**config.mk**
```make
export PLATFORM = ihp-sg13g2
export DESIGN_NAME = imem_readback_flat
export DESIGN_NICKNAME = d
export VERILOG_FILES = /design/src/rtl/imem_readback_if.sv /design/src/rtl/imem_readback.sv /design/src/flat_wrapper.sv
export SDC_FILE = /design/constraint.sdc
export NUM_CORES = 1
export LEC_CHECK = 0
export ABC_AREA = 1
export BUFFER_PORTS_ARGS = -buffer_cell sg13g2_buf_2
export CELL_PAD_IN_SITES_DETAIL_PLACEMENT = 0
export CELL_PAD_IN_SITES_GLOBAL_PLACEMENT = 2
export CORE_MARGIN = 18
export CORE_UTILIZATION = 36
export CTS_CLUSTER_DIAMETER = 60
export DETAILED_ROUTE_END_ITERATION = 16
export PLACE_DENSITY_LB_ADDON = 0.15
export SETUP_SLACK_MARGIN = 0.15
export SYNTH_ARGS = -nofsm -noshare
export SYNTH_HDL_FRONTEND = slang
export SYNTH_SLANG_ARGS = --single-unit
```
**constraint.sdc**
```tcl
create_clock -name clock -period 1.5 [get_ports clock]
set_input_delay 0.15 -clock clock [delete_from_list [all_inputs] [get_ports clock]]
set_output_delay 0.15 -clock clock [all_outputs]
set_load 0.05 [all_outputs]
```
**src/rtl/imem_readback_if.sv**
```systemverilog
// Bus bundle for imem_readback: start/range request, instruction-memory read port and byte stream.
// master = readback engine, slave = memory/consumer side.
interface imem_readback_if #(
  parameter int ADDR_WIDTH = 10,
  parameter int WORD_BYTES = 4
);
  logic                    start;
  logic [ADDR_WIDTH-1:0]   start_addr;
  logic [ADDR_WIDTH-1:0]   end_addr;
  logic                    mem_rd_en;
  logic [ADDR_WIDTH-1:0]   mem_addr;
  logic [8*WORD_BYTES-1:0] mem_rdata;
  logic [7:0]              byte_out;
  logic                    byte_valid;
  logic                    byte_ready;
  logic                    busy;
  logic                    done;
  logic                    err;

  modport master (
    input  start, start_addr, end_addr, mem_rdata, byte_ready,
    output mem_rd_en, mem_addr, byte_out, byte_valid, busy, done, err
  );

  modport slave (
    output start, start_addr, end_addr, mem_rdata, byte_ready,
    input  mem_rd_en, mem_addr, byte_out, byte_valid, busy, done, err
  );
endinterface

```
**src/rtl/imem_readback.sv**
```systemverilog
// Reads an inclusive instruction-memory range and streams each word little-endian as bytes (valid/ready).
// Optional trailing XOR checksum byte when IMEM_READBACK_CHECKSUM_EN is defined.
module imem_readback #(
  parameter int ADDR_WIDTH = 10,
  parameter int WORD_BYTES = 4
) (
  input  logic          clock,
  input  logic          reset,
  imem_readback_if.master bus
);

  localparam int DW = 8 * WORD_BYTES;
  localparam int CW = (WORD_BYTES > 1) ? $clog2(WORD_BYTES) : 1;
  localparam logic [CW-1:0] LAST_BYTE = CW'(WORD_BYTES - 1);

`ifdef IMEM_READBACK_CHECKSUM_EN
  typedef enum logic [2:0] {IDLE, READ, CAPTURE, SEND, FINISH, CSUM} state_t;
`else
  typedef enum logic [2:0] {IDLE, READ, CAPTURE, SEND, FINISH} state_t;
`endif

  state_t                state, state_nxt;
  logic [ADDR_WIDTH-1:0] addr, addr_nxt;
  logic [ADDR_WIDTH-1:0] end_q, end_nxt;
  logic [DW-1:0]         shift, shift_nxt;
  logic [CW-1:0]         cnt, cnt_nxt;
`ifdef IMEM_READBACK_CHECKSUM_EN
  logic [7:0]            csum, csum_nxt;
`endif
  logic                  good_start, bad_start, fire;

  logic                  mem_rd_en_q, mem_rd_en_nxt;
  logic [ADDR_WIDTH-1:0] mem_addr_q, mem_addr_nxt;
  logic [7:0]            byte_out_q, byte_out_nxt;
  logic                  byte_valid_q, byte_valid_nxt;
  logic                  busy_q, busy_nxt;
  logic                  done_q, done_nxt;
  logic                  err_q, err_nxt;

  assign fire = byte_valid_q && bus.byte_ready;

  always_ff @(posedge clock or negedge reset) begin
    if (!reset) begin
      state        <= IDLE;
      addr         <= '0;
      end_q        <= '0;
      shift        <= '0;
      cnt          <= '0;
`ifdef IMEM_READBACK_CHECKSUM_EN
      csum         <= '0;
`endif
      mem_rd_en_q  <= 1'b0;
      mem_addr_q   <= '0;
      byte_out_q   <= '0;
      byte_valid_q <= 1'b0;
      busy_q       <= 1'b0;
      done_q       <= 1'b0;
      err_q        <= 1'b0;
    end else begin
      state        <= state_nxt;
      addr         <= addr_nxt;
      end_q        <= end_nxt;
      shift        <= shift_nxt;
      cnt          <= cnt_nxt;
`ifdef IMEM_READBACK_CHECKSUM_EN
      csum         <= csum_nxt;
`endif
      mem_rd_en_q  <= mem_rd_en_nxt;
      mem_addr_q   <= mem_addr_nxt;
      byte_out_q   <= byte_out_nxt;
      byte_valid_q <= byte_valid_nxt;
      busy_q       <= busy_nxt;
      done_q       <= done_nxt;
      err_q        <= err_nxt;
    end
  end

  // Equality compare on the last address keeps end_addr = all-ones from wrapping.
  always_comb begin
    state_nxt  = state;
    addr_nxt   = addr;
    end_nxt    = end_q;
    shift_nxt  = shift;
    cnt_nxt    = cnt;
`ifdef IMEM_READBACK_CHECKSUM_EN
    csum_nxt   = csum;
`endif
    good_start = 1'b0;
    bad_start  = 1'b0;
    case (state)
      IDLE: begin
        if (bus.start) begin
          if (bus.end_addr >= bus.start_addr) begin
            good_start = 1'b1;
            addr_nxt   = bus.start_addr;
            end_nxt    = bus.end_addr;
`ifdef IMEM_READBACK_CHECKSUM_EN
            csum_nxt   = '0;
`endif
            state_nxt  = READ;
          end else begin
            bad_start = 1'b1;
          end
        end
      end
      READ:    state_nxt = CAPTURE;
      CAPTURE: begin
        shift_nxt = bus.mem_rdata;
        cnt_nxt   = '0;
        state_nxt = SEND;
      end
      SEND: begin
        if (fire) begin
          shift_nxt = shift >> 8;
          cnt_nxt   = cnt + 1'b1;
`ifdef IMEM_READBACK_CHECKSUM_EN
          csum_nxt  = csum ^ shift[7:0];
`endif
          if (cnt == LAST_BYTE) begin
            if (addr == end_q) begin
`ifdef IMEM_READBACK_CHECKSUM_EN
              state_nxt = CSUM;
`else
              state_nxt = FINISH;
`endif
            end else begin
              addr_nxt  = addr + 1'b1;
              state_nxt = READ;
            end
          end
        end
      end
`ifdef IMEM_READBACK_CHECKSUM_EN
      CSUM:    if (fire) state_nxt = FINISH;
`endif
      FINISH:  state_nxt = IDLE;
      default: state_nxt = IDLE;
    endcase
  end

  // Outputs are computed from the next state so every port comes straight from a flop.
  always_comb begin
    mem_rd_en_nxt  = (state_nxt == READ);
    mem_addr_nxt   = (state_nxt == READ) ? addr_nxt : mem_addr_q;
    byte_out_nxt   = byte_out_q;
    byte_valid_nxt = (state_nxt == SEND);
    busy_nxt       = (state_nxt == READ) || (state_nxt == CAPTURE) || (state_nxt == SEND);
    if (state_nxt == SEND) byte_out_nxt = shift_nxt[7:0];
`ifdef IMEM_READBACK_CHECKSUM_EN
    if (state_nxt == CSUM) begin
      byte_out_nxt   = csum_nxt;
      byte_valid_nxt = 1'b1;
      busy_nxt       = 1'b1;
    end
`endif
    done_nxt = (state_nxt == FINISH) || bad_start;
    err_nxt  = err_q;
    if (bad_start)       err_nxt = 1'b1;
    else if (good_start) err_nxt = 1'b0;
  end

  assign bus.mem_rd_en  = mem_rd_en_q;
  assign bus.mem_addr   = mem_addr_q;
  assign bus.byte_out   = byte_out_q;
  assign bus.byte_valid = byte_valid_q;
  assign bus.busy       = busy_q;
  assign bus.done       = done_q;
  assign bus.err        = err_q;

endmodule

```
**src/flat_wrapper.sv**
```systemverilog
// flat-port wrapper written by rule: the top's interface ports become plain ports
module imem_readback_flat 
#(
  parameter int ADDR_WIDTH = 10,
  parameter int WORD_BYTES = 4
)
  (clock, reset, bus_start, bus_start_addr, bus_end_addr, bus_mem_rdata, bus_byte_ready, bus_mem_rd_en, bus_mem_addr, bus_byte_out, bus_byte_valid, bus_busy, bus_done, bus_err);
  imem_readback_if #(.ADDR_WIDTH(ADDR_WIDTH), .WORD_BYTES(WORD_BYTES)) bus_i ();
  input  logic clock;
  input  logic reset;
  input wire logic [$bits(bus_i.start)-1:0] bus_start;
  input wire logic [$bits(bus_i.start_addr)-1:0] bus_start_addr;
  input wire logic [$bits(bus_i.end_addr)-1:0] bus_end_addr;
  input wire logic [$bits(bus_i.mem_rdata)-1:0] bus_mem_rdata;
  input wire logic [$bits(bus_i.byte_ready)-1:0] bus_byte_ready;
  output wire logic [$bits(bus_i.mem_rd_en)-1:0] bus_mem_rd_en;
  output wire logic [$bits(bus_i.mem_addr)-1:0] bus_mem_addr;
  output wire logic [$bits(bus_i.byte_out)-1:0] bus_byte_out;
  output wire logic [$bits(bus_i.byte_valid)-1:0] bus_byte_valid;
  output wire logic [$bits(bus_i.busy)-1:0] bus_busy;
  output wire logic [$bits(bus_i.done)-1:0] bus_done;
  output wire logic [$bits(bus_i.err)-1:0] bus_err;
  assign bus_i.start = bus_start;
  assign bus_i.start_addr = bus_start_addr;
  assign bus_i.end_addr = bus_end_addr;
  assign bus_i.mem_rdata = bus_mem_rdata;
  assign bus_i.byte_ready = bus_byte_ready;
  assign bus_mem_rd_en = bus_i.mem_rd_en;
  assign bus_mem_addr = bus_i.mem_addr;
  assign bus_byte_out = bus_i.byte_out;
  assign bus_byte_valid = bus_i.byte_valid;
  assign bus_busy = bus_i.busy;
  assign bus_done = bus_i.done;
  assign bus_err = bus_i.err;
  imem_readback #(.ADDR_WIDTH(ADDR_WIDTH), .WORD_BYTES(WORD_BYTES)) u_core (.clock(clock), .reset(reset), .bus(bus_i));
endmodule
```
==> results of run 1 <==
worst min-delay path, stage by stage:
cell	delay, ps
buf_2	60
inv_1	30
o21ai_1	50
report_power, final:
part | switching (W) | internal [W]
Clock | 0.000712 | 0.00171
Combinational | 0.00148 | 0.00101
Sequential | 0.000289 | 0.00408
state kept, by name (all words and copies together), names as in the netlist:
signal	cells
u_core.addr	10
u_core.bus.busy	1
u_core.bus.byte_out	8
u_core.bus.byte_valid	1
u_core.bus.done	1
u_core.bus.err	1
u_core.bus.mem_addr	10
u_core.bus.mem_rd_en	1
u_core.cnt	2
u_core.end_q	10
u_core.shift	32
u_core.state	3
per-layer routing:
layer   global-route usage  vias to the layer above  part of all wire
Metal4                   0                        0            0.0063
Metal2               0.142                     1390              0.50
Metal5                   0                        -                 0
Metal3               0.114                       15              0.49
Metal1                   -                     1806                 -
stage by stage:
stage / hold WS [ps] / utilization / TNS, ps / setup WS (ps)
finish: 27.0 / 0.482 / 0 / 139
global route: 11.7 / 0.482 / -6.39 / -6.39
CTS: 9.86 / 0.470 / 0 / 153
detailed placement: 282 / 0.422 / 0 / 21.7
global placement: 278 / 0.422 / 0 / 46.9
floorplan: 247 / - / 0 / 225
synthesized netlist by cell type (4+ instances only):
library cell	count	area [µm²]
a21oi_1	9	81.6
a22oi_1	19	206
buf_1	11	79.8
dfrbpq_1	80	3920
inv_1	63	343
inv_2	4	29.0
mux2_1	12	218
nand2_1	112	813
nand2_2	7	76.2
nand2b_1	4	36.3
nand3_1	35	318
nor2_1	18	131
nor2_2	4	43.5
o21ai_1	43	390
xor2_1	6	87.1
how the worst max path moves through the flow:
stage	slack, ps	startpoint	depth (start not counted)	endpoint
floorplan	230	u_core.bus.byte_valid	12	u_core.bus.mem_addr[8]
global placement	50	bus_byte_ready	13	u_core.bus.mem_addr[8]
detailed placement	20	bus_byte_ready	13	u_core.bus.mem_addr[8]
CTS	150	u_core.bus.byte_valid	13	u_core.bus.mem_addr[8]
global route	-6	u_core.bus.byte_valid	13	u_core.bus.mem_addr[9]
finish	140	u_core.end_q[3]	14	u_core.bus.mem_addr[9]
kinds of logic after synthesis:
family          Yosys count  synth area share
flops                    80             0.558
mux                      12            0.0310
simple gates            194             0.224
buf+inv                  82            0.0723
compound gates           72            0.0983
xor+xnor                  8            0.0165
what timing repair did:
item | 4_1_cts | 5_1_grt
resized for setup | 1 | 37
pin swaps | 2 | 11
setup buffers | 2 | 15
hold buffers | 0 | 0
endpoints found under the setup margin | 12 | 29
final cells by class:
| type | count | area, µm² |
|---|---|---|
| fill | 1154 | 9810 |
| timing repair buffer | 137 | 1270 |
| inverter | 67 | 379 |
| sequential | 80 | 3930 |
| clock buffer | 32 | 858 |
| multi-input combinational | 286 | 2690 |
==> flow_summary.ini, run 1 <==
[run_status]
violations = max-fanout violations
outcome = finished, violations left

[synthesis]
synth_nets = 504
synth_cells = 448
yosysUniqueCellTypes = 28
yosysWarnings = 1
syn_avg_cell_area_um2 = 15.7
synth-main-ff-cell = dfrbpq_1
ys_ff_latch = 80
ys_seq_area_frac = 0.558
synthesis.area_um2 = 7020

[clocking]
htreeDepth = 4
clkTransAtPathRegs_ps = 30
clockBufferDepth = 2
cts_made_buffers = 17
cts_tree = built
clock_sink_count = 80
clock_latency_ps = 290
cts_root_buffer = buf_8

[detailed_routing]
drtPass1Iterations = 4
dr_wl_metal3_um = 7010
drt_iter0_drc = 102
wl_um = 14200
drc = 0
postRouteAntennaNets = 0
via_count = 3211
wl_metal2_um = 7140
route.metal4.wl_um = 89
viasPerCell = 5.33
wl_per_cell_um = 23.7

[worst_setup_path]
setup.worst_path.class = reg -> reg
slowest_delay_ps = 180
r2r_end = u_core.bus.mem_addr[9]
reg2reg_setup_slack_ps = 140
rr_startpoint = u_core.end_q[3]
worstPathMaxFanout = 5
crit_chain = inv_1 > a22oi_1 > nand2_1 > nor2_2 > nand3_1 > nand3_1 > buf_8 > nor2b_2 > nand3_1 > o21ai_1 > nand2_1 > nand2_2 > nand2_1 > nand2_1
required_ps = 1680
crit_path_frequent_cell = nand2_1
crit_arrival_ps = 1540
slowest_stage = dfrbpq_1
ff2ff_path_depth = 14
crit_path_start_kind = flip-flop
worst_path_dominant_cell_family = simple AND/OR/NAND/NOR gates
end_kind = flip-flop
critPathBufInv = 2

[pwr]
finalPower_w = 0.00928
p_leak_nw = 663
pwr_density_cell_nw_per_um2 = 1020
vdd_drop_max_mv = 36.6

[job]
drv_cap = 0

[timing]
setup_viol = 0
max_freq_mhz = 735
grt_setup_unrepaired = true
drv_fanout = 1
skew_ps = 4.69
maxSlewViolCount = 0
post-route-period-util = 0.907
worstMarginPinSlew_ps = 240
period_needed_ps = 1360
slew_headroom = 0.904
hold_viol = 0

[min_path]
min_from = bus_mem_rdata[31]
hold_class = in -> reg
hold_end = u_core.shift[31]
holdPathStages = 3

[global_routing]
grt_pass1_wl_um = 21800
grt_max_degree = 17
grt_usage = 0.0631
antenna_found_initial = 0
grt_overflow = 0
grt_pass1_vias = 3565

[layout]
instances_no_fill = 602
final_nets = 645
final_area_um2 = 9130
syn2layout_area_growth_pct = 30.0
final_layout_size_suffix_gt1_frac = 0.269
final_common_cell = nand2_1
final_cell_mix = nand2_1, buf_2, dfrbpq_1, inv_1, buf_1
diodes = 0

[floorplan]
die_h_um = 176
taps = 0
rows = 36
fp.dieW_um = 176
pin_count = 79
core_um2 = 18900
initial_core_util = 0.371
dieArea_um2 = 30900

[placed_design]
gp_congestion = 0.480
dpl.hpwl_um = 10900
portBuffers = 78
place_area_um2 = 8000
place_inst = 553
No activity file was read; power rests on OpenSTA's default activity.
==> run 2: changes to the inputs <==
Settings changed: CORE_ASPECT_RATIO set to 0.6, PLACE_DENSITY_LB_ADDON 0.15 to 0.08.
==> run 2 against run 1 <==
  * The flow still finishes with violations (max-fanout violations)
  * Sequential power about the same
  * Cell count rose by 2.8%
  * Global-route usage grew 0.46 points
  * Via count grew 3.9%
  * Count of clock-buffer cells in the layout unchanged
  * Flip-flop and latch count unchanged
  * Final area increased by 1.2%
  * Fmax down 1.6%
  * Worst setup slack got worse by 22 ps
  * Hold slack better by 5.2 ps
  * Clock power barely moved
==> flow_summary.ini, run 2 (synthesis gave the netlist of run 1 again) <==
[worst_setup_path]
crit_arrival_ps = 1560
required_ps = 1680
crit_path_frequent_cell = nand3_1
ff2ff_path_depth = 12
crit_path_start_kind = flip-flop
critPathBufInv = 1
end_kind = flip-flop
cp.depth = 12
slowest_stage = dfrbpq_1
worstPathMaxFanout = 4
worst_path_dominant_cell_family = simple AND/OR/NAND/NOR gates
crit_chain = xor2_1 > nor3_1 > nand3_1 > nand3_1 > buf_2 > nor2_2 > nand3_1 > o21ai_1 > nand2_1 > nand2_2 > nand2_2 > nand2_1
slowest_delay_ps = 210
setup.worst_path.class = reg -> reg

[global_routing]
antenna_found_initial = 0
grt_pass1_wl_um = 24000
grt_overflow = 0
grt_max_degree = 17
grt_usage = 0.0677
grt_pass1_vias = 3694

[timing]
maxSlewViolCount = 0
hold-worst-slack_ps = 32.3
drv_fanout = 1
worstMarginPinSlew_ps = 288
setup_viol = 0
hold_viol = 0
post-route-period-util = 0.922
grt_setup_unrepaired = true
skew_ps = 3.81
slew_headroom = 0.885
finalSetupTns_ps = 0
period_needed_ps = 1380
max_freq_mhz = 723

[layout]
largest_reg_flops = 32
syn2layout_area_growth_pct = 31.6
multiInputGateArea_um2 = 2710
utilization = 0.485
final_common_cell = buf_2
final_area_um2 = 9240
num-fill-cells = 1151
final_nets = 662
seq_area_um2 = 3930
diodes = 0
final_layout_size_suffix_gt1_frac = 0.275
regMostFlops = u_core.shift
final_cell_mix = buf_2, nand2_1, buf_1, dfrbpq_1, inv_1

[pwr]
pwr_density_cell_nw_per_um2 = 1020
p_leak_nw = 666
vdd_drop_max_mv = 11.9

[clocking]
cts_root_buffer = buf_8
cts_tree = built
clock_latency_ps = 290
clockBufferDepth = 2
cts.hold.buffers_added = 0
clock_sink_count = 80
cts_made_buffers = 17
htreeDepth = 4
clkTransAtPathRegs_ps = 30

[floorplan]
rows = 28
die_h_um = 144
pin_count = 79
fp.dieW_um = 216
dieArea_um2 = 31200
initial_core_util = 0.369
core_um2 = 19100
taps = 0

[detailed_routing]
via_count = 3337
drtPass1Iterations = 4
wl_per_cell_um = 25.2
dr_wl_metal3_um = 8600
wl_metal2_um = 6940
route.metal4.wl_um = 54
drc = 0
viasPerCell = 5.39
postRouteAntennaNets = 0
drt_iter0_drc = 102
wl_um = 15600

[run_status]
outcome = finished, violations left
violations = max-fanout violations

[placed_design]
dpl.hpwl_um = 12200
portBuffers = 78
gp_congestion = 0.481
place_area_um2 = 8100

[min_path]
hold_class = in -> reg
holdPathStages = 3

[job]
drv_cap = 0
run 2: cell count changes in the layout (fill, tap and decap cells not counted), moves of 2 or more:
cell,delta
buf_1,+18
buf_8,-3
nand2_2,+8
inv_2,+2
nand2_1,-8
buf_4,+2
run 2: final timing paths:
check                                        from                      to  slack [ps]
worst max-delay path               u_core.addr[8]  u_core.bus.mem_addr[5]         120
worst min-delay path            bus_mem_rdata[30]        u_core.shift[30]          30
worst max register to register     u_core.addr[8]  u_core.bus.mem_addr[5]         120
worst min register to register   u_core.shift[26]        u_core.shift[26]         290
max in group asynchronous                   reset        u_core.shift[26]         820
min in group asynchronous                   reset  u_core.bus.mem_addr[1]          90
run 2: timing repair:
item,4_1_cts,5_1_grt
endpoints found under the hold margin,0,0
gates resized for setup,21,27
cloned,0,0
endpoints found under the setup margin,13,35
pin swaps,11,16
setup buffers,8,8
run 2: where the power goes:
part / internal, W / total (W) / switching (W)
combinational: 0.00104 / 0.00259 / 0.00154
clock: 0.00171 / 0.00243 / 0.000728
sequential: 0.00408 / 0.00440 / 0.000315
total: 0.00683 / 0.00942 / 0.00259
run 2: cell type report:
type	count	share of cell area
Sequential cell	80	0.425
Clock buffer	32	0.0929
Timing Repair Buffer	154	0.147
Inverter	67	0.0408
Multi-Input combinational cell	286	0.293
run 2: routing by layer:
metal | up-vias | GRT usage | part of all wire
Metal1 | 1840 | - | -
Metal2 | 1489 | 0.134 | 0.45
Metal3 | 8 | 0.136 | 0.55
Metal4 | 0 | 0 | 0.0035
Metal5 | - | 0 | 0
run 2: worst reg2reg max path: stages (launching register included):
cell and delay, ps:
dfrbpq_1 210, xor2_1 130, nor3_1 60, nand3_1 70, nand3_1 200, buf_2 140, nor2_2 80, nand3_1 120
o21ai_1 70, nand2_1 70, nand2_2 50, nand2_2 50, nand2_1 30
run 2: metrics by stage:
| step | instances | setup WS (ps) | total power, W |
|---|---|---|---|
| 2_1_floorplan | 448 | 225 | 0.00595 |
| 3_3_place_gp | 570 | 43.4 | 0.00675 |
| 3_5_place_dp | 571 | 29.4 | 0.00677 |
| 4_1_cts | 611 | 102 | 0.00932 |
| 5_1_grt | 619 | -9.64 | 0.00992 |
| 6_report | 619 | 118 | 0.00942 |
==> run 3: changes to the inputs <==
Settings changed: BUFFER_PORTS_ARGS -buffer_cell sg13g2_buf_2 to -buffer_cell sg13g2_buf_4.
==> run 3 against run 2 <==
  * The run still ends with max-fanout violations unresolved
  * First-iteration DRC count increased by 27%
  * Die area did not move
  * Count of clock-buffer cells in the layout stayed put
  * Combinational power barely moved
  * Total power up 0.15%
  * Via count increased by 1.0%
  * Clock skew grew 0.71 ps
  * Largest cell class unchanged
==> flow_summary.ini, run 3 (synthesis gave the netlist of run 1 again) <==
[run_status]
outcome = finished, violations left
violations = max-fanout violations

[clocking]
cts_made_buffers = 17
htreeDepth = 4
cts.hold.buffers_added = 0
cts_root_buffer = buf_8
clock_sink_count = 80
clockBufferDepth = 2
clock_latency_ps = 290
cts_tree = built
clkTransAtPathRegs_ps = 30

[job]
drv_cap = 0

[timing]
setup_slack_ps = 58.4
post-route-period-util = 0.961
max_freq_mhz = 694
grt_setup_unrepaired = true
worstMarginPinSlew_ps = 240
period_needed_ps = 1440
slew_headroom = 0.904
setup_viol = 0
hold-worst-slack_ps = 28.0
maxSlewViolCount = 0
drv_fanout = 1
hold_viol = 0
skew_ps = 4.52

[floorplan]
initial_core_util = 0.369
die_h_um = 144
fp.dieW_um = 216
pin_count = 79
taps = 0
dieArea_um2 = 31200
rows = 28
core_um2 = 19100

[global_routing]
grt_max_degree = 17
grt_overflow = 0
antenna_found_initial = 0
grt_pass1_wl_um = 24500
grt_pass1_vias = 3830
grt_usage = 0.0687

[layout]
num-fill-cells = 1139
largest_reg_flops = 32
final_nets = 655
final_layout_size_suffix_gt1_frac = 0.247
utilization = 0.502
final_common_cell = nand2_1
regMostFlops = u_core.shift
diodes = 0
syn2layout_area_growth_pct = 36.1
final_cell_mix = nand2_1, buf_4, dfrbpq_1, buf_1, inv_1

[placed_design]
dpl.hpwl_um = 12400
pre_cts_ws_ps = 16.0
gp_congestion = 0.482
portBuffers = 78

[worst_setup_path]
end_kind = flip-flop
crit_path_start_kind = flip-flop
worst_path_dominant_cell_family = simple AND/OR/NAND/NOR gates
critPathBufInv = 1
required_ps = 1670
worstPathMaxFanout = 4
slowest_stage = dfrbpq_1
crit_path_frequent_cell = nand2_1
crit_chain = xor2_1 > nor4_1 > nand3_1 > buf_4 > nand3_1 > nor2b_2 > nand2_2 > o21ai_1 > nand2_1 > nand2_2 > nand2_1 > nand2_1
cp.depth = 12
crit_arrival_ps = 1620
setup.worst_path.class = reg -> reg
ff2ff_path_depth = 12
slowest_delay_ps = 230

[pwr]
switchingPower_w = 0.00255
power.internal_w = 0.00688
switching_share = 0.270
p_leak_nw = 656
pwr_density_cell_nw_per_um2 = 987
power_frac_comb = 0.273
vdd_drop_max_mv = 13.7
p_seq_frac = 0.470
clockPowerShare = 0.258

[detailed_routing]
postRouteAntennaNets = 0
via_count = 3371
drtPass1Iterations = 4
wl_um = 15700
route.metal4.wl_um = 65
drc = 0
dr_wl_metal3_um = 8680
wl_per_cell_um = 25.6
drt_iter0_drc = 130
viasPerCell = 5.51
wl_metal2_um = 6900

[min_path]
hold_class = in -> reg
holdPathStages = 3
run 3: cell types whose count changed in the layout (fill, tap and decap cells not counted), moves of 3 or more:
cell,change
buf_4,+79
buf_1,-7
nand2_1,+14
nand2_2,-14
inv_2,-3
buf_2,-79
run 3: power groups by stage:
stage | sequential, W | combinational (W) | clock, W
2_1_floorplan | 0.00470 | 0.00125 | 0
6_report | 0.00443 | 0.00257 | 0.00243
4_1_cts | 0.00443 | 0.00252 | 0.00246
5_1_grt | 0.00450 | 0.00286 | 0.00255
3_5_place_dp | 0.00443 | 0.00244 | 0
3_3_place_gp | 0.00444 | 0.00243 | 0
run 3: per-layer routing:
layer / global-route usage / share of wire / vias up
Metal2: 0.136 / 0.44 / 1538
Metal3: 0.137 / 0.55 / 15
Metal4: 0 / 0.0042 / 0
Metal1: - / - / 1818
Metal5: 0 / 0 / -
run 3: worst paths after layout:
kind	startpoint	to	slack, ps
worst max-delay path	u_core.addr[9]	u_core.bus.mem_addr[8]	60
worst min-delay path	bus_mem_rdata[24]	u_core.shift[24]	30
worst max register to register	u_core.addr[9]	u_core.bus.mem_addr[8]	60
worst min register to register	u_core.shift[24]	u_core.shift[24]	290
max in group asynchronous	reset	u_core.shift[29]	790
min in group asynchronous	reset	u_core.addr[6]	80
run 3: cell type report:
type | count | area [µm²] | share of cell area
multi-input combinational | 286 | 2650 | 0.277
clock buffer | 32 | 858 | 0.0898
inverter | 67 | 377 | 0.0395
timing repair buffer | 147 | 1740 | 0.182
sequential | 80 | 3930 | 0.411
run 3: worst min-delay path: stages:
cell,delay [ps]
buf_4,60
inv_1,30
o21ai_1,50
run 3: what timing repair did:
action | CTS | global route
endpoints found under the setup margin | 16 | 27
gates resized for setup | 14 | 15
setup buffers | 11 | 4
pin swaps | 13 | 14
run 3: per-stage QoR:
| stage | instance area (µm²) | power [W] | instances | setup TNS [ps] |
|---|---|---|---|---|
| CTS | 9470 | 0.00941 | 608 | 0 |
| finish | 9560 | 0.00943 | 612 | 0 |
| global placement | 8470 | 0.00687 | 563 | 0 |
| detailed placement | 8480 | 0.00688 | 565 | 0 |
| global route | 9560 | 0.00991 | 612 | -247 |
| floorplan | 7030 | 0.00595 | 448 | 0 |
